The PDK used here is ASAP7 with modified .lib files: the timing, capacitance and power values were changed, while the .lef, .gds and wire RC files are unchanged. All results below are for the modified .lib, and differ from what the original PDK gives.

`config.mk`:
```
export PLATFORM = asap7
export DESIGN_NAME = dest_reg_tracker_flat
export DESIGN_NICKNAME = d
export VERILOG_FILES = /design/src/rtl/dest_reg_tracker_pkg.sv /design/src/rtl/dest_reg_tracker_if.sv /design/src/rtl/dest_reg_tracker_stage_reg.sv /design/src/rtl/dest_reg_tracker.sv /design/src/flat_wrapper.sv
export SDC_FILE = /design/constraint.sdc
export NUM_CORES = 1
export LEC_CHECK = 0
export BUFFER_PORTS_ARGS = -buffer_cell BUFx2_ASAP7_75t_R
export CORE_ASPECT_RATIO = 0.6
export CORE_MARGIN = 1.5
export CORE_UTILIZATION = 40
export CORNER = TC
export CTS_CLUSTER_DIAMETER = 25
export CTS_CLUSTER_SIZE = 16
export DETAILED_ROUTE_END_ITERATION = 10
export HOLD_SLACK_MARGIN = 6.0
export PLACE_DENSITY = 0.67
export SLEW_MARGIN = 20
export SYNTH_ARGS = -nofsm -noshare
export SYNTH_HDL_FRONTEND = slang
export SYNTH_SLANG_ARGS = --single-unit
export TC_NLDM_LIB_FILES = /design/modified/asap7sc7p5t_AO_RVT_TT_nldm_211120.lib /design/modified/asap7sc7p5t_INVBUF_RVT_TT_nldm_220122.lib /design/modified/asap7sc7p5t_OA_RVT_TT_nldm_211120.lib /design/modified/asap7sc7p5t_SIMPLE_RVT_TT_nldm_211120.lib /design/modified/asap7sc7p5t_SEQ_RVT_TT_nldm_220123.lib
```
`constraint.sdc`:
```
# times in ps, capacitances in fF
create_clock -name clk -period 249 [get_ports clk]
set_clock_uncertainty 15 [all_clocks]
set_input_delay 24.9 -clock clk [delete_from_list [all_inputs] [get_ports clk]]
set_output_delay 24.9 -clock clk [all_outputs]
set_load 2 [all_outputs]
```
`src/rtl/dest_reg_tracker_pkg.sv`:
```
// Shared encodings and defaults for the destination-register tracker.
// Also holds the rule for which pipeline stages can raise a decode stall.
package dest_reg_tracker_pkg;

    localparam int DEF_REG_AW   = 5;
    localparam int DEF_DEPTH    = 3;
    localparam int DEF_LINK_REG = 31;

    typedef enum logic [1:0] {
        DSEL_RD   = 2'b00,
        DSEL_RT   = 2'b01,
        DSEL_LINK = 2'b10,
        DSEL_NONE = 2'b11
    } dsel_e;

    // With forwarding only a load sitting in EX is unavailable to the next
    // instruction; without forwarding everything before WB is unavailable,
    // and WB itself is fine because the register file writes before it reads.
    function automatic bit stage_can_stall(input int fwd, input int k, input int depth);
        if (fwd != 0) begin
            return (k == 0);
        end
        return (k < depth - 1);
    endfunction

endpackage

```
`src/rtl/dest_reg_tracker_if.sv`:
```
// ID-stage bundle between the decoder/hazard logic and the tracker.
// The slave side is the tracker; the master side is whatever drives decode.
interface dest_reg_tracker_if #(
    parameter int REG_AW = 5,
    parameter int DEPTH  = 3
);
    logic                      id_valid;
    logic [REG_AW-1:0]         rt;
    logic [REG_AW-1:0]         rd;
    logic [1:0]                dest_sel;
    logic                      wreg;
    logic                      m2reg;
    logic                      rs_used;
    logic                      rt_used;
    logic [REG_AW-1:0]         rs_q;
    logic [REG_AW-1:0]         rt_q;
    logic                      flush;

    logic [REG_AW-1:0]         dest_reg;
    logic                      stall;
    logic [DEPTH-1:0]          stage_valid;
    logic [DEPTH*REG_AW-1:0]   stage_dest;
    logic [DEPTH-1:0]          stage_load;

    modport master (
        output id_valid, rt, rd, dest_sel, wreg, m2reg,
        output rs_used, rt_used, rs_q, rt_q, flush,
        input  dest_reg, stall, stage_valid, stage_dest, stage_load
    );

    modport slave (
        input  id_valid, rt, rd, dest_sel, wreg, m2reg,
        input  rs_used, rt_used, rs_q, rt_q, flush,
        output dest_reg, stall, stage_valid, stage_dest, stage_load
    );
endinterface

```
`src/rtl/dest_reg_tracker_stage_reg.sv`:
```
// One tracked pipeline slot {valid, dest, load}; cleared asynchronously by rst.
module dest_stage_reg #(
    parameter int REG_AW = 5
) (
    input  logic              clk,
    input  logic              rst,
    input  logic              valid_i,
    input  logic [REG_AW-1:0] dest_i,
    input  logic              load_i,
    output logic              valid_o,
    output logic [REG_AW-1:0] dest_o,
    output logic              load_o
);

    logic              valid_q;
    logic [REG_AW-1:0] dest_q;
    logic              load_q;

    always_ff @(posedge clk or posedge rst) begin
        if (rst) begin
            valid_q <= 1'b0;
            dest_q  <= '0;
            load_q  <= 1'b0;
        end else begin
            valid_q <= valid_i;
            dest_q  <= dest_i;
            load_q  <= load_i;
        end
    end

    assign valid_o = valid_q;
    assign dest_o  = dest_q;
    assign load_o  = load_q;

endmodule

```
`src/rtl/dest_reg_tracker.sv`:
```
// Selects the decoding instruction's write destination, tracks pending writes
// through EX..WB, and raises a combinational RAW stall for the ID stage.
module dest_reg_tracker
    import dest_reg_tracker_pkg::*;
#(
    parameter int REG_AW   = DEF_REG_AW,
    parameter int DEPTH    = DEF_DEPTH,
    parameter int LINK_REG = DEF_LINK_REG,
    parameter int FWD      = 1
) (
    input  logic              clk,
    input  logic              rst,
    dest_reg_tracker_if.slave bus
);

    localparam logic [REG_AW-1:0] LINK_ADDR = REG_AW'(LINK_REG);

    dsel_e              dsel;
    logic [REG_AW-1:0]  dest_sel_d;
    logic               writes_d;
    logic               stall_d;
    logic               bubble_d;
    logic               new_valid_d;

    logic [DEPTH-1:0]   stage_valid_q;
    logic [DEPTH-1:0]   stage_load_q;
    logic [REG_AW-1:0]  stage_dest_q [DEPTH];

    logic [DEPTH-1:0]   valid_d;
    logic [DEPTH-1:0]   load_d;
    logic [REG_AW-1:0]  dest_d [DEPTH];

    logic [DEPTH-1:0]   rs_hit;
    logic [DEPTH-1:0]   rt_hit;
    logic [DEPTH-1:0]   hazard;

    always_comb begin
        dsel       = dsel_e'(bus.dest_sel);
        dest_sel_d = '0;
        writes_d   = 1'b1;
        unique case (dsel)
            DSEL_RD:   dest_sel_d = bus.rd;
            DSEL_RT:   dest_sel_d = bus.rt;
            DSEL_LINK: dest_sel_d = LINK_ADDR;
            DSEL_NONE: writes_d   = 1'b0;
            default:   writes_d   = 1'b0;
        endcase
    end

    // stall is built only from stage registers and ID inputs, never from
    // itself, so there is no combinational loop through new_valid_d.
    assign stall_d     = bus.id_valid & ~bus.flush & (|hazard);
    assign bubble_d    = stall_d | bus.flush;
    assign new_valid_d = bus.id_valid & bus.wreg & writes_d & (dest_sel_d != '0)
                       & ~bus.flush & ~stall_d;

    genvar gi;
    generate
        for (gi = 0; gi < DEPTH; gi++) begin : g_stage
            localparam bit CAN_STALL = stage_can_stall(FWD, gi, DEPTH);
            localparam bit LOAD_ONLY = (FWD != 0);

            assign rs_hit[gi] = stage_valid_q[gi] & bus.rs_used
                              & (stage_dest_q[gi] == bus.rs_q) & (bus.rs_q != '0);
            assign rt_hit[gi] = stage_valid_q[gi] & bus.rt_used
                              & (stage_dest_q[gi] == bus.rt_q) & (bus.rt_q != '0);
            assign hazard[gi] = CAN_STALL & (rs_hit[gi] | rt_hit[gi])
                              & (~LOAD_ONLY | stage_load_q[gi]);

            if (gi == 0) begin : g_head
                assign valid_d[gi] = new_valid_d;
                assign dest_d[gi]  = bubble_d ? '0 : dest_sel_d;
                assign load_d[gi]  = bus.m2reg & new_valid_d;
            end else begin : g_shift
                assign valid_d[gi] = stage_valid_q[gi-1];
                assign dest_d[gi]  = stage_dest_q[gi-1];
                assign load_d[gi]  = stage_load_q[gi-1];
            end

            dest_stage_reg #(
                .REG_AW (REG_AW)
            ) u_stage (
                .clk     (clk),
                .rst     (rst),
                .valid_i (valid_d[gi]),
                .dest_i  (dest_d[gi]),
                .load_i  (load_d[gi]),
                .valid_o (stage_valid_q[gi]),
                .dest_o  (stage_dest_q[gi]),
                .load_o  (stage_load_q[gi])
            );

            assign bus.stage_dest[gi*REG_AW +: REG_AW] = stage_dest_q[gi];
        end
    endgenerate

    assign bus.dest_reg    = dest_sel_d;
    assign bus.stall       = stall_d;
    assign bus.stage_valid = stage_valid_q;
    assign bus.stage_load  = stage_load_q;

endmodule
```
`src/flat_wrapper.sv`:
```
// flat-port wrapper written by rule: the top's interface ports become plain ports
module dest_reg_tracker_flat import dest_reg_tracker_pkg::*;
#(
    parameter int REG_AW   = DEF_REG_AW,
    parameter int DEPTH    = DEF_DEPTH,
    parameter int LINK_REG = DEF_LINK_REG,
    parameter int FWD      = 1
)
  (clk, rst, bus_id_valid, bus_rt, bus_rd, bus_dest_sel, bus_wreg, bus_m2reg, bus_rs_used, bus_rt_used, bus_rs_q, bus_rt_q, bus_flush, bus_dest_reg, bus_stall, bus_stage_valid, bus_stage_dest, bus_stage_load);
  dest_reg_tracker_if #(.REG_AW(REG_AW), .DEPTH(DEPTH)) bus_i ();
  input  logic clk;
  input  logic rst;
  input wire logic [$bits(bus_i.id_valid)-1:0] bus_id_valid;
  input wire logic [$bits(bus_i.rt)-1:0] bus_rt;
  input wire logic [$bits(bus_i.rd)-1:0] bus_rd;
  input wire logic [$bits(bus_i.dest_sel)-1:0] bus_dest_sel;
  input wire logic [$bits(bus_i.wreg)-1:0] bus_wreg;
  input wire logic [$bits(bus_i.m2reg)-1:0] bus_m2reg;
  input wire logic [$bits(bus_i.rs_used)-1:0] bus_rs_used;
  input wire logic [$bits(bus_i.rt_used)-1:0] bus_rt_used;
  input wire logic [$bits(bus_i.rs_q)-1:0] bus_rs_q;
  input wire logic [$bits(bus_i.rt_q)-1:0] bus_rt_q;
  input wire logic [$bits(bus_i.flush)-1:0] bus_flush;
  output wire logic [$bits(bus_i.dest_reg)-1:0] bus_dest_reg;
  output wire logic [$bits(bus_i.stall)-1:0] bus_stall;
  output wire logic [$bits(bus_i.stage_valid)-1:0] bus_stage_valid;
  output wire logic [$bits(bus_i.stage_dest)-1:0] bus_stage_dest;
  output wire logic [$bits(bus_i.stage_load)-1:0] bus_stage_load;
  assign bus_i.id_valid = bus_id_valid;
  assign bus_i.rt = bus_rt;
  assign bus_i.rd = bus_rd;
  assign bus_i.dest_sel = bus_dest_sel;
  assign bus_i.wreg = bus_wreg;
  assign bus_i.m2reg = bus_m2reg;
  assign bus_i.rs_used = bus_rs_used;
  assign bus_i.rt_used = bus_rt_used;
  assign bus_i.rs_q = bus_rs_q;
  assign bus_i.rt_q = bus_rt_q;
  assign bus_i.flush = bus_flush;
  assign bus_dest_reg = bus_i.dest_reg;
  assign bus_stall = bus_i.stall;
  assign bus_stage_valid = bus_i.stage_valid;
  assign bus_stage_dest = bus_i.stage_dest;
  assign bus_stage_load = bus_i.stage_load;
  dest_reg_tracker #(.REG_AW(REG_AW), .DEPTH(DEPTH), .LINK_REG(LINK_REG), .FWD(FWD)) u_core (.clk(clk), .rst(rst), .bus(bus_i));
endmodule
```
`asap7_excerpts/config.mk`:
```
# Excerpt of asap7/config.mk
# The design's config.mk overrides what is set with ?=.
export DONT_USE_CELLS          = *x1p*_ASAP7* *xp*_ASAP7*
export DONT_USE_CELLS          += SDF* ICG*
export PLACE_DENSITY ?= 0.60
export MIN_ROUTING_LAYER       ?= M2
export MIN_CLK_ROUTING_LAYER   ?= M4
export MAX_ROUTING_LAYER       ?= M7
```
`asap7_excerpts/tech.lef`:
```
# Excerpt of asap7/lef/asap7_tech_1x_201209.lef
LAYER M2
  TYPE ROUTING ;
  DIRECTION HORIZONTAL ;
  WIDTH 0.018 ;
  PITCH 0.045 0.036 ;
END M2
LAYER M3
  TYPE ROUTING ;
  DIRECTION VERTICAL ;
  PITCH 0.036 ;
  WIDTH 0.018 ;
END M3
LAYER M4
  TYPE ROUTING ;
  DIRECTION HORIZONTAL ;
  PITCH 0.048 ;
  WIDTH 0.024 ;
END M4
LAYER M5
  TYPE ROUTING ;
  DIRECTION VERTICAL ;
  PITCH 0.048 ;
  WIDTH 0.024 ;
END M5
LAYER M6
  TYPE ROUTING ;
  DIRECTION HORIZONTAL ;
  PITCH 0.064 ;
  WIDTH 0.032 ;
END M6
LAYER M7
  TYPE ROUTING ;
  DIRECTION VERTICAL ;
  PITCH 0.064 ;
  WIDTH 0.032 ;
  TYPE ROUTING ;
  DIRECTION VERTICAL ;
END M7
# Excerpt of asap7/lef/asap7sc7p5t_28_R_1x_220121a.lef
SITE asap7sc7p5t
  CLASS CORE ;
  SIZE 0.054 BY 0.270 ;
END asap7sc7p5t
```
`asap7_excerpts/setRC.tcl`:
```
# Excerpt of asap7/setRC.tcl
# Resistance in kohm and capacitance in fF, per um of wire. Final timing uses extracted values instead.
set_layer_rc -layer M2 -resistance 4.62311E-02 -capacitance 1.84542E-01
set_layer_rc -layer M3 -resistance 3.63251E-02 -capacitance 1.53955E-01
set_layer_rc -layer M4 -resistance 2.03083E-02 -capacitance 1.89434E-01
set_layer_rc -layer M5 -resistance 1.93005E-02 -capacitance 1.71593E-01
set_layer_rc -layer M6 -resistance 1.18619E-02 -capacitance 1.76146E-01
set_layer_rc -layer M7 -resistance 1.25311E-02 -capacitance 1.47030E-01
set_wire_rc -signal -resistance 3.23151E-02 -capacitance 1.73323E-01
set_wire_rc -clock -resistance 5.13971E-02 -capacitance 1.44549E-01
```
`asap7_excerpts/modified/cells.lib`:
```
/* modified .lib: these are not the original PDK's values */
/* An excerpt, not the whole library; the values are the modified ones that the flow read. It holds,
   for a selection of cell families, the type with the most total area after synthesis of the first
   run. It also covers part of the worst setup path after synthesis of the first run. Delay tables
   are given for some arcs of that path, cut to the rows and columns near its slews and loads. Of an
   arc's conditions, only those that set its delay on the path are kept. The other tables are
   samples, cut to their first index points. Units and nominal conditions, the same in each file,
   are given once. Other cells, attributes and tables are omitted. */
/* /design/modified/asap7sc7p5t_AO_RVT_TT_nldm_211120.lib (modified) */
library (asap7sc7p5t_AO_RVT_TT_nldm_211120) {
  delay_model : table_lookup;
  capacitive_load_unit (1,ff);
  leakage_power_unit : "1pW";
  time_unit : "1ps";
  voltage_unit : "1V";
  nom_voltage : 0.7;
  lu_table_template (delay_template_7x7_x1) {
    variable_1 : input_net_transition;
    variable_2 : total_output_net_capacitance;
  }
  cell (AO21x1_ASAP7_75t_R) {
    area : 0.08748;
    leakage_power () {
      value : 269.359;
    }
    pin (Y) {
      direction : output;
      function : "(A1 * A2) + (B)";
    }
    pin (A1) {
      direction : input;
      capacitance : 0.511543;
      rise_capacitance : 0.511543;
      fall_capacitance : 0.503681;
    }
    pin (A2) {
      direction : input;
      capacitance : 0.524418;
      rise_capacitance : 0.524418;
      fall_capacitance : 0.524041;
    }
    pin (B) {
      direction : input;
      capacitance : 0.525078;
      rise_capacitance : 0.519349;
      fall_capacitance : 0.525078;
    }
  }
  cell (AOI22x1_ASAP7_75t_R) {
    area : 0.1458;
    pin (Y) {
      direction : output;
      function : "(!A1 * !B1) + (!A1 * !B2) + (!A2 * !B1) + (!A2 * !B2)";
      timing () {
        related_pin : "B1";
        timing_sense : negative_unate;
        timing_type : combinational;
        when : "(!A1 * A2 * B2)";
        cell_rise (delay_template_7x7_x1) {
          index_1 ("5, 10, 20");
          index_2 ("2.88, 5.76");
          values ( \
            "16.3599, 25.0646", \
            "17.4957, 26.2207", \
            "19.6123, 28.3659" \
          );
        }
      }
    }
    pin (A1) {
      direction : input;
      capacitance : 0.98555;
      rise_capacitance : 0.98555;
      fall_capacitance : 0.969395;
    }
    pin (A2) {
      direction : input;
      capacitance : 1.10903;
      rise_capacitance : 1.10898;
      fall_capacitance : 1.10903;
    }
    pin (B1) {
      direction : input;
      capacitance : 0.899259;
      rise_capacitance : 0.899259;
      fall_capacitance : 0.898391;
    }
    pin (B2) {
      direction : input;
      capacitance : 1.03164;
      rise_capacitance : 1.01875;
      fall_capacitance : 1.03164;
    }
  }
}
/* /design/modified/asap7sc7p5t_INVBUF_RVT_TT_nldm_220122.lib (modified) */
library (asap7sc7p5t_INVBUF_RVT_TT_nldm_211120) {
  lu_table_template (delay_template_7x7_x1) {
    variable_1 : input_net_transition;
    variable_2 : total_output_net_capacitance;
  }
  power_lut_template (power_template_7x7_x1) {
    variable_1 : input_transition_time;
    variable_2 : total_output_net_capacitance;
  }
  cell (BUFx2_ASAP7_75t_R) {
    area : 0.0729;
    leakage_power () {
      value : 301.501;
    }
    pin (Y) {
      direction : output;
      function : "A";
      timing () {
        related_pin : "A";
        timing_sense : positive_unate;
        timing_type : combinational;
        cell_rise (delay_template_7x7_x1) {
          index_1 ("5, 10, 20");
          index_2 ("1.44, 2.88");
          values ( \
            "10.7976, 12.9117", \
            "11.9311, 14.0007", \
            "13.9909, 16.0744" \
          );
        }
      }
      internal_power () {
        related_pin : "A";
        rise_power (power_template_7x7_x1) {
          index_1 ("5, 10");
          index_2 ("1.44, 2.88");
          values ( \
            "0.145986, 0.152967", \
            "0.142924, 0.149326" \
          );
        }
      }
    }
    pin (A) {
      direction : input;
      capacitance : 0.560993;
      rise_capacitance : 0.560993;
      fall_capacitance : 0.560941;
    }
  }
  cell (INVx1_ASAP7_75t_R) {
    area : 0.04374;
    leakage_power () {
      value : 75.715;
    }
    pin (Y) {
      direction : output;
      function : "!A";
      timing () {
        related_pin : "A";
        timing_sense : negative_unate;
        timing_type : combinational;
        cell_rise (delay_template_7x7_x1) {
          index_1 ("5, 10, 20");
          index_2 ("0.72, 1.44");
          values ( \
            "4.55872, 6.49523", \
            "5.74158, 7.66649", \
            "7.65151, 10.0773" \
          );
        }
      }
      internal_power () {
        related_pin : "A";
        rise_power (power_template_7x7_x1) {
          index_1 ("5, 10");
          index_2 ("0.72, 1.44, 2.88");
          values ( \
            "0.100908, 0.103548, 0.105332", \
            "0.0964767, 0.0989675, 0.0997303" \
          );
        }
      }
    }
    pin (A) {
      direction : input;
      capacitance : 0.793508;
      rise_capacitance : 0.793508;
      fall_capacitance : 0.793148;
    }
  }
}
/* /design/modified/asap7sc7p5t_OA_RVT_TT_nldm_211120.lib (modified) */
library (asap7sc7p5t_OA_RVT_TT_nldm_211120) {
  lu_table_template (delay_template_7x7_x1) {
    variable_1 : input_net_transition;
    variable_2 : total_output_net_capacitance;
  }
  cell (OA211x2_ASAP7_75t_R) {
    area : 0.11664;
    pin (Y) {
      direction : output;
      function : "(A1 * B * C) + (A2 * B * C)";
      timing () {
        related_pin : "C";
        timing_sense : positive_unate;
        timing_type : combinational;
        when : "(A1 * A2 * B)";
        cell_fall (delay_template_7x7_x1) {
          index_1 ("5, 10, 20");
          index_2 ("1.44, 2.88");
          values ( \
            "35.8956, 39.8289", \
            "37.4885, 41.4446", \
            "40.8409, 44.7928" \
          );
        }
      }
    }
    pin (A1) {
      direction : input;
      capacitance : 0.590591;
      rise_capacitance : 0.584579;
      fall_capacitance : 0.590591;
    }
    pin (A2) {
      direction : input;
      capacitance : 0.625459;
      rise_capacitance : 0.625148;
      fall_capacitance : 0.625459;
    }
    pin (B) {
      direction : input;
      capacitance : 0.476513;
      rise_capacitance : 0.476513;
      fall_capacitance : 0.468934;
    }
    pin (C) {
      direction : input;
      capacitance : 0.489389;
      rise_capacitance : 0.489389;
      fall_capacitance : 0.478986;
    }
  }
  cell (OA21x2_ASAP7_75t_R) {
    area : 0.10206;
    leakage_power () {
      value : 407.212;
    }
    pin (Y) {
      direction : output;
      function : "(A1 * B) + (A2 * B)";
    }
    pin (A1) {
      direction : input;
      capacitance : 0.671168;
      rise_capacitance : 0.662045;
      fall_capacitance : 0.671168;
    }
    pin (A2) {
      direction : input;
      capacitance : 0.707718;
      rise_capacitance : 0.706548;
      fall_capacitance : 0.707718;
    }
    pin (B) {
      direction : input;
      capacitance : 0.692911;
      rise_capacitance : 0.692911;
      fall_capacitance : 0.683784;
    }
  }
}
/* /design/modified/asap7sc7p5t_SIMPLE_RVT_TT_nldm_211120.lib (modified) */
library (asap7sc7p5t_SIMPLE_RVT_TT_nldm_211120) {
  lu_table_template (delay_template_7x7_x1) {
    variable_1 : input_net_transition;
    variable_2 : total_output_net_capacitance;
  }
  cell (AND3x2_ASAP7_75t_R) {
    area : 0.10206;
    leakage_power () {
      value : 315.617;
    }
    pin (Y) {
      direction : output;
      function : "(A * B * C)";
      timing () {
        related_pin : "B";
        timing_sense : positive_unate;
        timing_type : combinational;
        cell_rise (delay_template_7x7_x1) {
          index_1 ("40, 80");
          index_2 ("1.44, 2.88, 5.76");
          values ( \
            "26.123, 29.2127, 34.3364", \
            "31.1935, 34.4053, 39.6467" \
          );
        }
      }
    }
    pin (A) {
      direction : input;
      capacitance : 0.720359;
      rise_capacitance : 0.718783;
      fall_capacitance : 0.720359;
    }
    pin (B) {
      direction : input;
      capacitance : 0.671982;
      rise_capacitance : 0.671982;
      fall_capacitance : 0.65803;
    }
    pin (C) {
      direction : input;
      capacitance : 0.712619;
      rise_capacitance : 0.712619;
      fall_capacitance : 0.697677;
    }
  }
  cell (NAND2x1_ASAP7_75t_R) {
    area : 0.08748;
    leakage_power () {
      value : 176.085;
    }
    pin (Y) {
      direction : output;
      function : "(!A) + (!B)";
      timing () {
        related_pin : "A";
        timing_sense : negative_unate;
        timing_type : combinational;
        cell_rise (delay_template_7x7_x1) {
          index_1 ("5, 10, 20");
          index_2 ("0.72, 1.44, 2.88");
          values ( \
            "8.19791, 10.5396, 15.107", \
            "9.55307, 11.9717, 16.5238", \
            "12.4431, 14.8161, 19.4246" \
          );
        }
      }
    }
    pin (A) {
      direction : input;
      capacitance : 1.04959;
      rise_capacitance : 1.04959;
      fall_capacitance : 1.01121;
    }
    pin (B) {
      direction : input;
      capacitance : 1.04975;
      rise_capacitance : 1.04817;
      fall_capacitance : 1.04975;
    }
  }
  cell (OR4x1_ASAP7_75t_R) {
    area : 0.10206;
    leakage_power () {
      value : 242.497;
    }
    pin (Y) {
      direction : output;
      function : "(A) + (B) + (C) + (D)";
      timing () {
        related_pin : "A";
        timing_sense : positive_unate;
        timing_type : combinational;
        cell_rise (delay_template_7x7_x1) {
          index_1 ("5, 10");
          index_2 ("0.72, 1.44");
          values ( \
            "7.693, 9.44045", \
            "8.6591, 10.3983" \
          );
        }
      }
    }
    pin (A) {
      direction : input;
      capacitance : 0.566366;
      rise_capacitance : 0.566366;
      fall_capacitance : 0.562873;
    }
    pin (B) {
      direction : input;
      capacitance : 0.524262;
      rise_capacitance : 0.51402;
      fall_capacitance : 0.524262;
    }
    pin (C) {
      direction : input;
      capacitance : 0.520388;
      rise_capacitance : 0.510178;
      fall_capacitance : 0.520388;
    }
    pin (D) {
      direction : input;
      capacitance : 0.53887;
      rise_capacitance : 0.527052;
      fall_capacitance : 0.53887;
    }
  }
  cell (TIEHIx1_ASAP7_75t_R) {
    area : 0.04374;
    leakage_power () {
      value : 2.35868;
    }
    pin (H) {
      direction : output;
      function : "1";
    }
  }
  cell (XOR2x1_ASAP7_75t_R) {
    area : 0.17496;
    pin (Y) {
      direction : output;
      function : "(A * !B) + (!A * B)";
      timing () {
        related_pin : "A";
        timing_sense : positive_unate;
        timing_type : combinational;
        when : "!B";
        cell_fall (delay_template_7x7_x1) {
          index_1 ("40, 80");
          index_2 ("0.72, 1.44, 2.88");
          values ( \
            "20.3291, 21.6387, 23.8496", \
            "24.7675, 26.1754, 28.4915" \
          );
        }
      }
    }
    pin (A) {
      direction : input;
      capacitance : 1.39748;
      rise_capacitance : 1.39748;
      fall_capacitance : 1.38256;
    }
    pin (B) {
      direction : input;
      capacitance : 1.40077;
      rise_capacitance : 1.40077;
      fall_capacitance : 1.36234;
    }
  }
  cell (XOR2x2_ASAP7_75t_R) {
    area : 0.16038;
    leakage_power () {
      value : 583.88;
    }
    pin (Y) {
      direction : output;
      function : "(A * !B) + (!A * B)";
    }
    pin (A) {
      direction : input;
      capacitance : 0.84717;
      rise_capacitance : 0.772015;
      fall_capacitance : 0.84717;
    }
    pin (B) {
      direction : input;
      capacitance : 0.894269;
      rise_capacitance : 0.894269;
      fall_capacitance : 0.88719;
    }
  }
}
/* /design/modified/asap7sc7p5t_SEQ_RVT_TT_nldm_220123.lib (modified) */
library (asap7sc7p5t_SEQ_RVT_TT_nldm_220123) {
  lu_table_template (delay_template_7x7) {
    variable_1 : input_net_transition;
    variable_2 : total_output_net_capacitance;
  }
  power_lut_template (passive_power_template_7x1) {
    variable_1 : input_transition_time;
  }
  cell (DFFASRHQNx1_ASAP7_75t_R) {
    area : 0.37908;
    leakage_power () {
      value : 380.893;
    }
    pin (QN) {
      direction : output;
      function : "IQN";
      timing () {
        related_pin : "CLK";
        timing_sense : non_unate;
        timing_type : rising_edge;
        cell_fall (delay_template_7x7) {
          index_1 ("5, 10");
          index_2 ("2.88, 5.76");
          values ( \
            "62.511, 75.0001", \
            "64.1192, 76.6083" \
          );
        }
      }
    }
    pin (CLK) {
      direction : input;
      capacitance : 0.583253;
      rise_capacitance : 0.583253;
      fall_capacitance : 0.580981;
      internal_power () {
        when : "(!D * !RESETN * !SETN * !QN)";
        rise_power (passive_power_template_7x1) {
          index_1 ("5, 10, 20");
          values ( \
            "0.173559, 0.17167, 0.168498" \
          );
        }
      }
    }
    pin (D) {
      direction : input;
      capacitance : 0.707716;
      rise_capacitance : 0.707716;
      fall_capacitance : 0.704031;
    }
    pin (RESETN) {
      direction : input;
      capacitance : 0.932135;
      rise_capacitance : 0.932135;
      fall_capacitance : 0.929028;
    }
    pin (SETN) {
      direction : input;
      capacitance : 1.36011;
      rise_capacitance : 1.35732;
      fall_capacitance : 1.36011;
    }
    ff (IQN,IQNN) {
      clear : "!SETN";
      clocked_on : "CLK";
      next_state : "!D";
      preset : "!RESETN";
    }
  }
}
```
Results with the modified .lib:
The excerpt's cells in the synthesized netlist of the first run
{"lib_cell": "DFFASRHQNx1", "count": 21, "area_um2": 7.961}
{"lib_cell": "BUFx2", "count": 19, "area_um2": 1.385}
{"lib_cell": "INVx1", "count": 24, "area_um2": 1.050}
{"lib_cell": "XOR2x2", "count": 6, "area_um2": 0.962}
{"lib_cell": "OA21x2", "count": 7, "area_um2": 0.714}
{"lib_cell": "AND3x2", "count": 6, "area_um2": 0.612}
{"lib_cell": "XOR2x1", "count": 2, "area_um2": 0.350}
{"lib_cell": "AO21x1", "count": 3, "area_um2": 0.262}
{"lib_cell": "OA211x2", "count": 2, "area_um2": 0.233}
{"lib_cell": "OR4x1", "count": 2, "area_um2": 0.204}
{"lib_cell": "AOI22x1", "count": 1, "area_um2": 0.146}
{"lib_cell": "NAND2x1", "count": 1, "area_um2": 0.087}
{"lib_cell": "TIEHIx1", "count": 1, "area_um2": 0.044}
{"lib_cell": "other types (9)", "count": 17, "area_um2": 1.750}
{"lib_cell": "all cells", "count": 112, "area_um2": 15.761}

Cell delays on the worst setup path before layout of the first run
Ideal clock, no wire load.
{"block": "synth_launch", "path_type": "reg-to-reg", "launch_clk_at_ps": 0.0}
{"lib_cell": "DFFASRHQNx1", "pins": "CLK -> QN", "edge_in_out": "rise -> fall", "input_transition_ps": 0.0, "fanout": 4, "load_fF": 3.68, "cell_delay_ps": 64.4, "out_arrival_ps": 64.4}
{"lib_cell": "XOR2x1", "pins": "A -> Y", "edge_in_out": "fall -> fall", "input_transition_ps": 40.2, "fanout": 1, "load_fF": 0.48, "cell_delay_ps": 19.9, "out_arrival_ps": 84.3}
{"lib_cell": "OA211x2", "pins": "C -> Y", "edge_in_out": "fall -> fall", "input_transition_ps": 9.2, "fanout": 1, "load_fF": 0.56, "cell_delay_ps": 34.8, "out_arrival_ps": 119.1}
{"lib_cell": "AND5x1", "pins": "B -> Y", "edge_in_out": "fall -> fall", "input_transition_ps": 12.2, "fanout": 1, "load_fF": 0.90, "cell_delay_ps": 16.8, "out_arrival_ps": 135.9}
{"lib_cell": "AOI22x1", "pins": "B1 -> Y", "edge_in_out": "fall -> rise", "input_transition_ps": 7.7, "fanout": 8, "load_fF": 5.42, "cell_delay_ps": 24.6, "out_arrival_ps": 160.5}
{"lib_cell": "AND3x2", "pins": "B -> Y", "edge_in_out": "rise -> rise", "input_transition_ps": 43.7, "fanout": 1, "load_fF": 0.71, "cell_delay_ps": 25.0, "out_arrival_ps": 185.5}
{"block": "synth_path_end", "arrival_ps": 185.5, "required_ps": 216.5, "setup_slack_ps": 31.0}

Results with the modified .lib:
==> results.tsv, run 1 <==
stage	metric	value	unit
run_status	run_status	completed	
synthesis	synth_seq_area_share	50.5	%
synthesis	yosys_reg_bits	21	
grt	groute.usage.overall	5.24	%
final_layout	insertedDiodeCount	0	
pwr	total_leakage_power	28.7	nW
sta	layout_min_cycle_time	242	ps
sta	relSlewSlack	55.6	%
clock_network	insertion_delay	31	ps
grt	global_route_wire_length_before_repair	571	um
place	port-buffer-count	56	
sta	setup-tns-final	0	ps
routing	wl_per_cell	1.68	um
critical_path	worst-endpoint-required	209	ps
critical_path	worst-r2r-cell-count	7	
sta	final_count_of_pins_violating_max_slew	0	
place	pre_cts_ws	29.7	ps
pwr	powerDensity	6900	nW/um2
clock_network	maximum_clock_insertion_buffer_count	2	
final_layout	post-route-cell-area	21.6	um2
sta	worst_pin_slew	142	ps
floorplan	floorplan.die.width	11.1	um
synthesis	syn_area_per_cell	0.141	um2
sta	final.hold.worst_slack	8.03	ps
clock_network	cts_tree	done	
synthesis	synthDominantAreaCellType	DFFASRHQNx1	
sta	worst_slack	6.91	ps
pwr	worst_ir_drop_vdd	0.00246	V
sta	setup_viol	0	
critical_path	critPathMaxFanout	2	
final_layout	finalCoreUtilization	58.4	%
floorplan	core_area	36.9	um2
sta	final_hold_viol_count	0	
sta	rsz_0062_raised_after_global_routing	false	
critical_path	start_kind	flop	
critical_path	critical_path.reg2reg.startpoint	u_core.g_stage[0].u_stage.dest_o[2]	
place	hpwlAfterDp	310	um
routing	m3RoutedLength	163	um
synthesis	postSynthCellCount	112	
grt	grt_pass1_vias	1261	
sta	final_cycle_utilization_of_the_critical_path	97.2	%
synthesis	post_synth_instance_area	15.8	um2
clock_network	tritoncts.num_buffers	3	
pwr	power.total	0.149	mW
critical_path	critPathKind	flop to output pin	
routing	uppermost_metal_layer_occupied_by_signal_nets	M5	
final_layout	flow.area_growth_from_synthesis	36.8	%
routing	num_vias	1184	
floorplan	io-pin-count	57	
routing	detail_route.iter0.violations	5	
place	placed_cell_area	20.5	um2
worst_hold_path	min_path_type	input pin to flop	
floorplan	initial_utilization	42.7	%
routing	drc	0	
critical_path	critPathArrivalTime	202	ps
synthesis	synthTopCellsByArea	DFFASRHQNx1 51%, BUFx2 8.8%, INVx1 6.7%	
grt	grt_start_max_net_pins	22	
place	placed_cells_incl_taps	205	
clock_network	cts.root.buffer_cell	BUFx2	
clock_network	cts_repair_resize_count	0	
routing	detail_route.first_pass.iterations	2	
synthesis	synth_warnings	1	
floorplan	floorplan.die.height	7.86	um
final_layout	layout.cells.non_filler	220	
routing	wirelength	369	um
critical_path	reg2reg_slack	21	ps
critical_path	startpoint	u_core.g_stage[0].u_stage.dest_o[2]	
grt	grt-ovfl-total	0	
final_layout	layout.nets	217	
floorplan	num_rows	17	
critical_path	crit_end	bus_stall	
clock_network	cts_num_sinks	21	
routing	vias_per_inst	5.38	
routing	drt.antenna.violating_nets	0	
synthesis	synth_top_area_share	50.5	%
sta	fmax	4.13	GHz
routing	drt-m2-wl	133	um
critical_path	regToRegEndpoint	u_core.g_stage[0].u_stage.load_o	
floorplan	design.die.area	87.3	um2
job	drv_cap	0	
final_layout	layout_cell_share_with_drive_strength_beyond_1	54.8	%
place	finalWeightedCongestion	0.493	
routing	routed-wl-m4	31	um
critical_path	setup.worst_path.end_class	output pin	
clock_network	clock_tree.htree_level_count	1	
synthesis	synth_cell_types	22	
clock_network	clk_transition_reported_paths	27	ps
## per-layer routing
| metal | GRT usage (%) | vias up |
|---|---|---|
| M4 | 2.44 | 36 |
| M1 | - | 456 |
| M3 | 10.7 | 72 |
| M2 | 9.81 | 620 |
| M5 | 2.87 | 0 |
| M7 | 0 | - |
| M6 | 0 | 0 |
## placed cells by master (no fill, tap or decap)
cell type    count
BUFx3            4
TIEHIx1         21
OR2x2            2
XOR2x1           2
NAND2x1          1
AOI22x1          1
INVx2            3
OA211x2          2
OA31x2           1
AND3x1           2
AND3x2           6
INVx1           24
OR4x1            2
DFFASRHQNx1     21
BUFx2           69
AND4x1           3
AND2x2           2
AND5x1           2
AO21x1           3
OA21x2           7
XOR2x2           6
OAI21x1          2
## report_power, final
group          switching [mW]  leakage, nW  internal (mW)  total [mW]
sequential            0.00325         4.32         0.0467      0.0499
combinational          0.0284         23.8         0.0224      0.0509
clock                  0.0365        0.528         0.0115      0.0480
## layout make-up
| type | instances | area [um2] |
|---|---|---|
| Clock buffer | 3 | 0.219 |
| Clock inverter | 1 | 0.0583 |
| Fill cell | 215 | 15.4 |
| Inverter | 26 | 1.17 |
| Multi-Input combinational cell | 44 | 5.09 |
| Sequential cell | 21 | 7.96 |
| Tap cell | 34 | 0.991 |
| Tie cell | 21 | 0.919 |
| Timing Repair Buffer | 70 | 5.16 |
## how the worst min path moves through the flow
stage / startpoint / endpoint / slack [ps] / cells after the start
after floorplan: bus_m2reg / u_core.g_stage[0].u_stage.load_o / 10 / 1
after global placement: bus_m2reg / u_core.g_stage[0].u_stage.load_o / 21 / 2
after detailed placement: bus_m2reg / u_core.g_stage[0].u_stage.load_o / 21 / 2
after CTS: bus_rt[2] / u_core.g_stage[0].u_stage.dest_o[2] / 6 / 4
after global routing: bus_rt[0] / u_core.g_stage[0].u_stage.dest_o[0] / 7 / 4
final: bus_rt[0] / u_core.g_stage[0].u_stage.dest_o[0] / 8 / 4
## cells in the mapped netlist
| cell | instances |
|---|---|
| AND2x2 | 2 |
| AND3x1 | 2 |
| AND3x2 | 6 |
| AND4x1 | 3 |
| AND5x1 | 2 |
| AO21x1 | 3 |
| AOI22x1 | 1 |
| BUFx2 | 19 |
| BUFx4f | 1 |
| DFFASRHQNx1 | 21 |
| INVx1 | 24 |
| INVx2 | 2 |
| NAND2x1 | 1 |
| OA211x2 | 2 |
| OA21x2 | 7 |
| OA31x2 | 1 |
| OAI21x1 | 2 |
| OR2x2 | 2 |
| OR4x1 | 2 |
| TIEHIx1 | 1 |
| XOR2x1 | 2 |
| XOR2x2 | 6 |
## registers in the layout (all words and copies together), names as in the netlist
name	count
u_core.g_stage.u_stage.dest_o	15
u_core.g_stage.u_stage.valid_o	3
u_core.g_stage.u_stage.load_o	3
## worst max-delay path, stage by stage (launching register included)
cell and delay, ps:
DFFASRHQNx1 65, XOR2x1 19, OA211x2 34, AND5x1 17, AOI22x1 15, INVx1 7, BUFx2 13
## repair_timing
action,CTS,global route
setup buffers,1,0
gates cloned,0,0
pin swaps,1,4
hold buffers,9,1
setup endpoints to repair,1,1
endpoints found under the hold margin,27,1
## logic make-up (layout without fill, tap and decap cells)
family          after synthesis  count (layout)  synth area share, %
flops                        21              21                 50.5
simple gates                 20              20                 12.5
compound gates               16              16                 11.5
buf+inv                      46             100                 16.9
xor+xnor                      8               8                 8.33
other cells                   1              21                0.278
No activity file was read; power rests on OpenSTA's default activity.
==> inputs of run 2 (changes only) <==
--- a/config.mk
+++ b/config.mk
@@ -8,5 +8,7 @@
 export BUFFER_PORTS_ARGS = -buffer_cell BUFx2_ASAP7_75t_R
+export CELL_PAD_IN_SITES_DETAIL_PLACEMENT = 1
+export CELL_PAD_IN_SITES_GLOBAL_PLACEMENT = 1
 export CORE_ASPECT_RATIO = 0.6
 export CORE_MARGIN = 1.5
-export CORE_UTILIZATION = 40
+export CORE_UTILIZATION = 36
 export CORNER = TC
@@ -16,3 +18,3 @@
 export HOLD_SLACK_MARGIN = 6.0
-export PLACE_DENSITY = 0.67
+export PLACE_DENSITY = 0.78
 export SLEW_MARGIN = 20
==> constraint.sdc (replaced) <==
# times in ps, capacitances in fF
create_clock -name clk -period 249 [get_ports clk]
set_clock_uncertainty 15 [all_clocks]
set_input_delay 12.45 -clock clk [delete_from_list [all_inputs] [get_ports clk]]
set_output_delay 12.45 -clock clk [all_outputs]
set_load 2 [all_outputs]
Results with the modified .lib:
==> run 2 against run 1 <==
  * Combinational power rose by 11%
  * Sequential power barely moved
  * Largest power group unchanged
  * Register-to-register slack got worse by 5 ps
  * Fmax rose by 2.4%
  * Highest routed layer unchanged
  * Cell area rose by 6.2%
  * Worst hold slack improved by 0.77 ps
  * Critical path depth did not move
  * Count of clock-buffer cells in the layout did not move
==> results.tsv, run 2 (synthesized netlist as in run 1, its figures left out) <==
stage	metric	value	unit	change
run_status	run_status	completed		
clock_network	cts_tree	done		
final_layout	layout_cell_share_with_drive_strength_beyond_1	58.6	%	+3.8 points
final_layout	fillCellCount	316		+47%
worst_hold_path	hold-path-cell-count	5		+1
final_layout	flow.area_growth_from_synthesis	45.2	%	
sta	fmax	4.23	GHz	+2.4%
final_layout	post-route-cell-area	22.9	um2	+6.2%
place	port-buffer-count	56		unchanged
floorplan	floorplan.die.height	8.13	um	+3.3%
floorplan	initial_utilization	38.3	%	-4.4 points
grt	grt_pass1_vias	1370		+8.6%
job	drv_cap	0		unchanged
floorplan	design.die.area	93.8	um2	+7.4%
grt	grt_start_max_net_pins	22		unchanged
place	finalWeightedCongestion	0.491		-0.28%
clock_network	cts_repair_resize_count	0		unchanged
clock_network	cts_num_sinks	21		unchanged
floorplan	core_area	41.2	um2	+12%
place	placed_cells_incl_taps	204		-0.49%
sta	final.hold.worst_slack	8.81	ps	+0.770 ps
worst_hold_path	min_path_type	input pin to flop		
clock_network	cts.root.buffer_cell	BUFx2		
critical_path	critPathMaxStageDelay	67	ps	+3 ps
place	pre_cts_ws	19.9	ps	-9.79 ps
critical_path	critical-path-slowest-cell	DFFASRHQNx1		
critical_path	worst-endpoint-required	222	ps	+12 ps
routing	wirelength	446	um	+21%
final_layout	largest_register_ffs	15		unchanged
routing	detail_route.iter0.violations	24		+19
sta	final_cycle_utilization_of_the_critical_path	94.9	%	-2.3 points
final_layout	insertedDiodeCount	0		unchanged
routing	drt.antenna.violating_nets	0		unchanged
critical_path	worst-r2r-cell-count	7		unchanged
routing	m3RoutedLength	214	um	+31%
final_layout	most_common_cell_after_layout_fill_and_taps_aside	BUFx2		
sta	rsz_0062_raised_after_global_routing	false		
grt	global_route_wire_length_before_repair	701	um	+23%
sta	final_hold_viol_count	0		unchanged
sta	worst_pin_slew	142	ps	-0.629 ps
routing	drt-m2-wl	148	um	+11%
critical_path	regToRegEndpoint	u_core.g_stage[0].u_stage.dest_o[4]		
routing	vias_per_inst	5.38		about the same
routing	routed-wl-m4	39	um	+26%
floorplan	num_rows	18		+1
routing	drc	0		unchanged
sta	setup-tns-final	0	ps	unchanged
critical_path	critPathMaxFanout	2		unchanged
clock_network	clock_tree.htree_level_count	1		unchanged
worst_hold_path	timing.hold.worst_endpoint	u_core.g_stage[0].u_stage.dest_o[0]		
critical_path	critPathKind	flop to output pin		
routing	detail_route.first_pass.iterations	3		+1
routing	wl_per_cell	1.87	um	+11%
place	placed_cell_area	20.3	um2	-1.0%
sta	layout_min_cycle_time	236	ps	-5.78 ps
pwr	power.total	0.154	mW	+3.7%
sta	worst_slack	12.7	ps	+5.78 ps
grt	groute.usage.overall	5.97	%	+0.73 points
clock_network	maximum_clock_insertion_buffer_count	2		unchanged
floorplan	floorplan.die.width	11.5	um	+4.0%
critical_path	timing.critical_path.cells	XOR2x1, OA211x2, AND5x1, AOI22x1, INVx1, BUFx2		
pwr	powerDensity	6740	nW/um2	-2.3%
final_layout	layout.cells.non_filler	239		+8.6%
clock_network	tritoncts.num_buffers	3		unchanged
clock_network	insertion_delay	32	ps	about the same
final_layout	finalCoreUtilization	55.6	%	-2.8 points
critical_path	critical_path.reg2reg.startpoint	u_core.g_stage[0].u_stage.dest_o[2]		
place	hpwlAfterDp	336	um	+8.5%
clock_network	clk_transition_reported_paths	28	ps	about the same
critical_path	reg2reg_slack	16	ps	-5 ps
floorplan	io-pin-count	57		unchanged
worst_hold_path	worst_hold_startpoint	bus_rt_q[4]		
sta	relSlewSlack	55.7	%	+0.20 points
final_layout	mostFrequentLayoutCells	84 x BUFx2, 24 x INVx1, 21 x DFFASRHQNx1, 21 x TIEHIx1, 7 x OA21x2		
final_layout	layout.nets	234		+7.8%
grt	grt-ovfl-total	0		unchanged
pwr	worst_ir_drop_vdd	0.00267	V	+8.4%
critical_path	critPathArrivalTime	209	ps	+7 ps
critical_path	setup.worst_path.end_class	output pin		
sta	setup_viol	0		unchanged
pwr	total_leakage_power	31.8	nW	+11%
routing	num_vias	1286		+8.6%
sta	final_count_of_pins_violating_max_slew	0		unchanged
critical_path	start_kind	flop		
-- run 2: final cells by class --
class	count	area (um2)	area share [%]
Clock buffer	3	0.219	0.955
Clock inverter	1	0.0583	0.255
Inverter	26	1.17	5.10
Multi-Input combinational cell	44	5.09	22.2
Sequential cell	21	7.96	34.8
Tap cell	36	1.05	4.59
Tie cell	21	0.919	4.01
Timing Repair Buffer	87	6.43	28.1
-- run 2: repair_timing --
action                     in CTS  in global routing
setup endpoints to repair       1                  0
setup buffers                   6                  0
hold endpoints to repair       28                  1
hold buffers                   24                  1
-- run 2: where the power goes --
| group | leakage (nW) | internal [mW] | total [mW] | switching, mW |
|---|---|---|---|---|
| logic | 27.0 | 0.0256 | 0.0566 | 0.0309 |
| registers | 4.32 | 0.0467 | 0.0497 | 0.00305 |
| clock network | 0.528 | 0.0115 | 0.0481 | 0.0366 |
-- run 2: worst max-delay path by stage --
stage	start	to	slack (ps)	cells past startpoint
after floorplan	u_core.g_stage[0].u_stage.dest_o[2]	u_core.g_stage[0].u_stage.dest_o[0]	31	5
after global placement	u_core.g_stage[0].u_stage.dest_o[2]	u_core.g_stage[0].u_stage.dest_o[2]	25	5
after detailed placement	u_core.g_stage[0].u_stage.dest_o[3]	u_core.g_stage[0].u_stage.dest_o[2]	20	5
after CTS	u_core.g_stage[0].u_stage.dest_o[3]	bus_stall	16	6
after global routing	u_core.g_stage[0].u_stage.dest_o[2]	bus_stall	8	6
final	u_core.g_stage[0].u_stage.dest_o[2]	bus_stall	13	6
-- run 2: layer usage --
| layer | share of wire, % | global-route usage [%] |
|---|---|---|
| M2 | 33 | 11.0 |
| M3 | 48 | 12.1 |
| M4 | 8.7 | 2.57 |
| M5 | 9.9 | 3.70 |
| M6 | 0 | 0 |
| M7 | 0 | 0 |
-- run 2: worst max-delay path: cells and delay by family (launching register included) --
family	cells	cell delay (ps)
AOI/OAI and AO/OA	2	52
xor gates and xnor gates	1	19
buffers and inverters	2	20
DFF	1	67
and+or+nand+nor	1	18
==> inputs of run 3 (changes only) <==
PLACE_DENSITY = 0.9   (was 0.78)
Results with the modified .lib:
==> run 3 against run 2 <==
  * Critical path depth did not move
  * Die area did not move
  * Utilization is 1.4 points lower
  * Via count decreased by 5.1%
  * Largest cell class unchanged
==> results.tsv, run 3 (synthesized netlist as in run 1, its figures left out) <==
stage	metric	value	unit	change
routing	drt.antenna.violating_nets	0		unchanged
critical_path	start_kind	flop		
pwr	powerDensity	6880	nW/um2	+2.1%
run_status	run_status	completed		
routing	num_vias	1220		-5.1%
place	hpwlAfterDp	329	um	-2.0%
final_layout	flow.area_growth_from_synthesis	41.6	%	
routing	vias_per_inst	5.28		-1.8%
routing	wirelength	397	um	-11%
final_layout	largest_register_ffs	15		unchanged
sta	setup_viol	0		unchanged
critical_path	regToRegEndpoint	u_core.g_stage[0].u_stage.dest_o[1]		
sta	final.hold.worst_slack	6.03	ps	-2.78 ps
sta	relSlewSlack	56.0	%	+0.24 points
floorplan	floorplan.die.width	11.5	um	unchanged
sta	layout_min_cycle_time	230	ps	-6.69 ps
grt	grt_pass1_vias	1290		-5.8%
floorplan	num_rows	18		unchanged
sta	setup-tns-final	0	ps	unchanged
floorplan	design.die.area	93.8	um2	unchanged
clock_network	cts_num_sinks	21		unchanged
clock_network	cts.root.buffer_cell	BUFx2		
grt	groute.usage.overall	5.33	%	-0.64 points
place	port-buffer-count	56		unchanged
pwr	power.switching	0.0664	mW	-5.8%
worst_hold_path	timing.hold.worst_endpoint	u_core.g_stage[0].u_stage.valid_o		
sta	final_hold_viol_count	0		unchanged
grt	grt-ovfl-total	0		unchanged
place	pre_cts_ws	21.9	ps	+2.03 ps
sta	final_count_of_pins_violating_max_slew	0		unchanged
critical_path	reg2reg_slack	20	ps	+4 ps
pwr	total_leakage_power	30.4	nW	-4.4%
routing	detail_route.first_pass.iterations	2		-1
final_layout	most_common_cell_after_layout_fill_and_taps_aside	BUFx2		
routing	wl_per_cell	1.72	um	-7.9%
sta	fmax	4.36	GHz	+2.9%
clock_network	cts_tree	done		
critical_path	worst-endpoint-required	222	ps	about the same
grt	global_route_wire_length_before_repair	636	um	-9.3%
clock_network	tritoncts.num_buffers	3		unchanged
pwr	pwr-share-comb	34.8	%	-1.8 points
clock_network	cts_repair_resize_count	0		unchanged
worst_hold_path	hold-path-cell-count	4		-1
routing	detail_route.iter0.violations	13		-46%
final_layout	mostFrequentLayoutCells	78 x BUFx2, 24 x INVx1, 21 x DFFASRHQNx1, 21 x TIEHIx1, 7 x OA21x2		
critical_path	critPathMaxStageDelay	65	ps	-2 ps
place	finalWeightedCongestion	0.515		+4.8%
sta	final_cycle_utilization_of_the_critical_path	92.2	%	-2.7 points
critical_path	setup.worst_path.end_class	output pin		
critical_path	worst-r2r-cell-count	7		unchanged
floorplan	core_area	41.2	um2	unchanged
job	drv_cap	0		unchanged
floorplan	floorplan.die.height	8.13	um	unchanged
clock_network	insertion_delay	31	ps	about the same
final_layout	layout.nets	226		-3.4%
clock_network	clock_tree.htree_level_count	1		unchanged
worst_hold_path	min_path_type	input pin to flop		
critical_path	path_delay_family	flip-flops		
critical_path	critPathArrivalTime	202	ps	-7 ps
clock_network	clk_transition_reported_paths	25	ps	-2 ps
critical_path	timing.critical_path.cells	XOR2x1, OA211x2, AND5x1, AOI22x1, INVx1, BUFx2		
routing	drc	0		unchanged
critical_path	crit_buf_inv	2		unchanged
clock_network	maximum_clock_insertion_buffer_count	2		unchanged
critical_path	critical_path.reg2reg.startpoint	u_core.g_stage[0].u_stage.dest_o[2]		
floorplan	io-pin-count	57		unchanged
final_layout	layout_cell_share_with_drive_strength_beyond_1	56.9	%	-1.7 points
sta	worst_slack	19.4	ps	+6.69 ps
final_layout	fillCellCount	312		-1.3%
critical_path	critical-path-slowest-cell	DFFASRHQNx1		
critical_path	critPathMaxFanout	2		unchanged
pwr	swShare	43.2	%	-2.5 points
grt	grt_start_max_net_pins	22		unchanged
worst_hold_path	worst_hold_startpoint	bus_wreg		
pwr	seq_power_share	32.5	%	+0.3 points
pwr	internal_power	0.0872	mW	+4.1%
sta	worst_pin_slew	141	ps	-0.783 ps
critical_path	critPathKind	flop to output pin		
floorplan	initial_utilization	38.3	%	unchanged
pwr	p_clk_share	32.7	%	+1.6 points
pwr	worst_ir_drop_vdd	0.00198	V	-26%
sta	rsz_0062_raised_after_global_routing	false		
final_layout	insertedDiodeCount	0		unchanged
-- run 3: changes by cell type in the layout (fill, tap and decap cells not counted), sizes merged --
| cell | delta |
|---|---|
| BUF | -7 |
| INV | -1 |
-- run 3: repair_timing --
item,CTS,global route
setup endpoints to repair,1,1
hold endpoints to repair,27,0
pin swaps,0,1
setup buffers,1,1
hold buffers,19,0
-- run 3: power by group through the flow --
stage / sequential [mW] / clock (mW) / combinational (mW)
final: 0.0499 / 0.0503 / 0.0535
after global routing: 0.0502 / 0.0535 / 0.0564
after CTS: 0.0499 / 0.0508 / 0.0537
after detailed placement: 0.0514 / 0 / 0.0486
after global placement: 0.0513 / 0 / 0.0476
after floorplan: 0.0516 / 0 / 0.0332
-- run 3: layout make-up --
cell class | instances | area (um2) | share of cell area (%)
clock buffer | 4 | 0.321 | 1.44
inverter | 26 | 1.17 | 5.23
tie | 21 | 0.919 | 4.11
sequential | 21 | 7.96 | 35.7
timing repair buffer | 79 | 5.82 | 26.1
multi-input combinational | 44 | 5.09 | 22.8
tap | 36 | 1.05 | 4.70
-- run 3: layer usage --
metal  wire length, um  part of all wire (%)  up-vias  GRT usage [%]
M1                   -                     -      474              -
M2                 136                    34      635           9.71
M3                 182                    46       83           10.7
M4                  52                    13       28           3.16
M5                  26                   6.5        0           2.63
M6                   0                     0        0              0
M7                   0                     0        -              0
-- run 3: worst max-delay path by stage --
stage / end / cells past startpoint / from
final: bus_stall / 6 / u_core.g_stage[0].u_stage.dest_o[2]
after floorplan: u_core.g_stage[0].u_stage.dest_o[0] / 5 / u_core.g_stage[0].u_stage.dest_o[2]
after global placement: u_core.g_stage[0].u_stage.dest_o[3] / 5 / u_core.g_stage[0].u_stage.dest_o[3]
after CTS: bus_stall / 6 / u_core.g_stage[0].u_stage.dest_o[2]
after global routing: bus_stall / 6 / u_core.g_stage[0].u_stage.dest_o[2]
after detailed placement: u_core.g_stage[0].u_stage.dest_o[0] / 5 / u_core.g_stage[0].u_stage.dest_o[3]
-- run 3: worst register-to-register path, stage delays in order (launching register included) --
cell	delay [ps]
DFFASRHQNx1	65
XOR2x1	19
OA211x2	36
AND5x1	18
AOI22x1	13
BUFx3	16
AND3x2	21
BUFx2	11
-- run 3: through the flow --
| stage | area (um2) | instances | total power, mW | utilization [%] |
|---|---|---|---|---|
| 2_1_floorplan | 16.6 | 132 | 0.0848 | - |
| 3_5_place_dp | 20.4 | 206 | 0.100 | 49.6 |
| 6_report | 22.3 | 231 | 0.154 | 54.2 |
| 4_1_cts | 22.2 | 230 | 0.154 | 54.0 |
| 5_1_grt | 22.3 | 231 | 0.160 | 54.2 |
| 3_3_place_gp | 20.4 | 206 | 0.0989 | 49.6 |
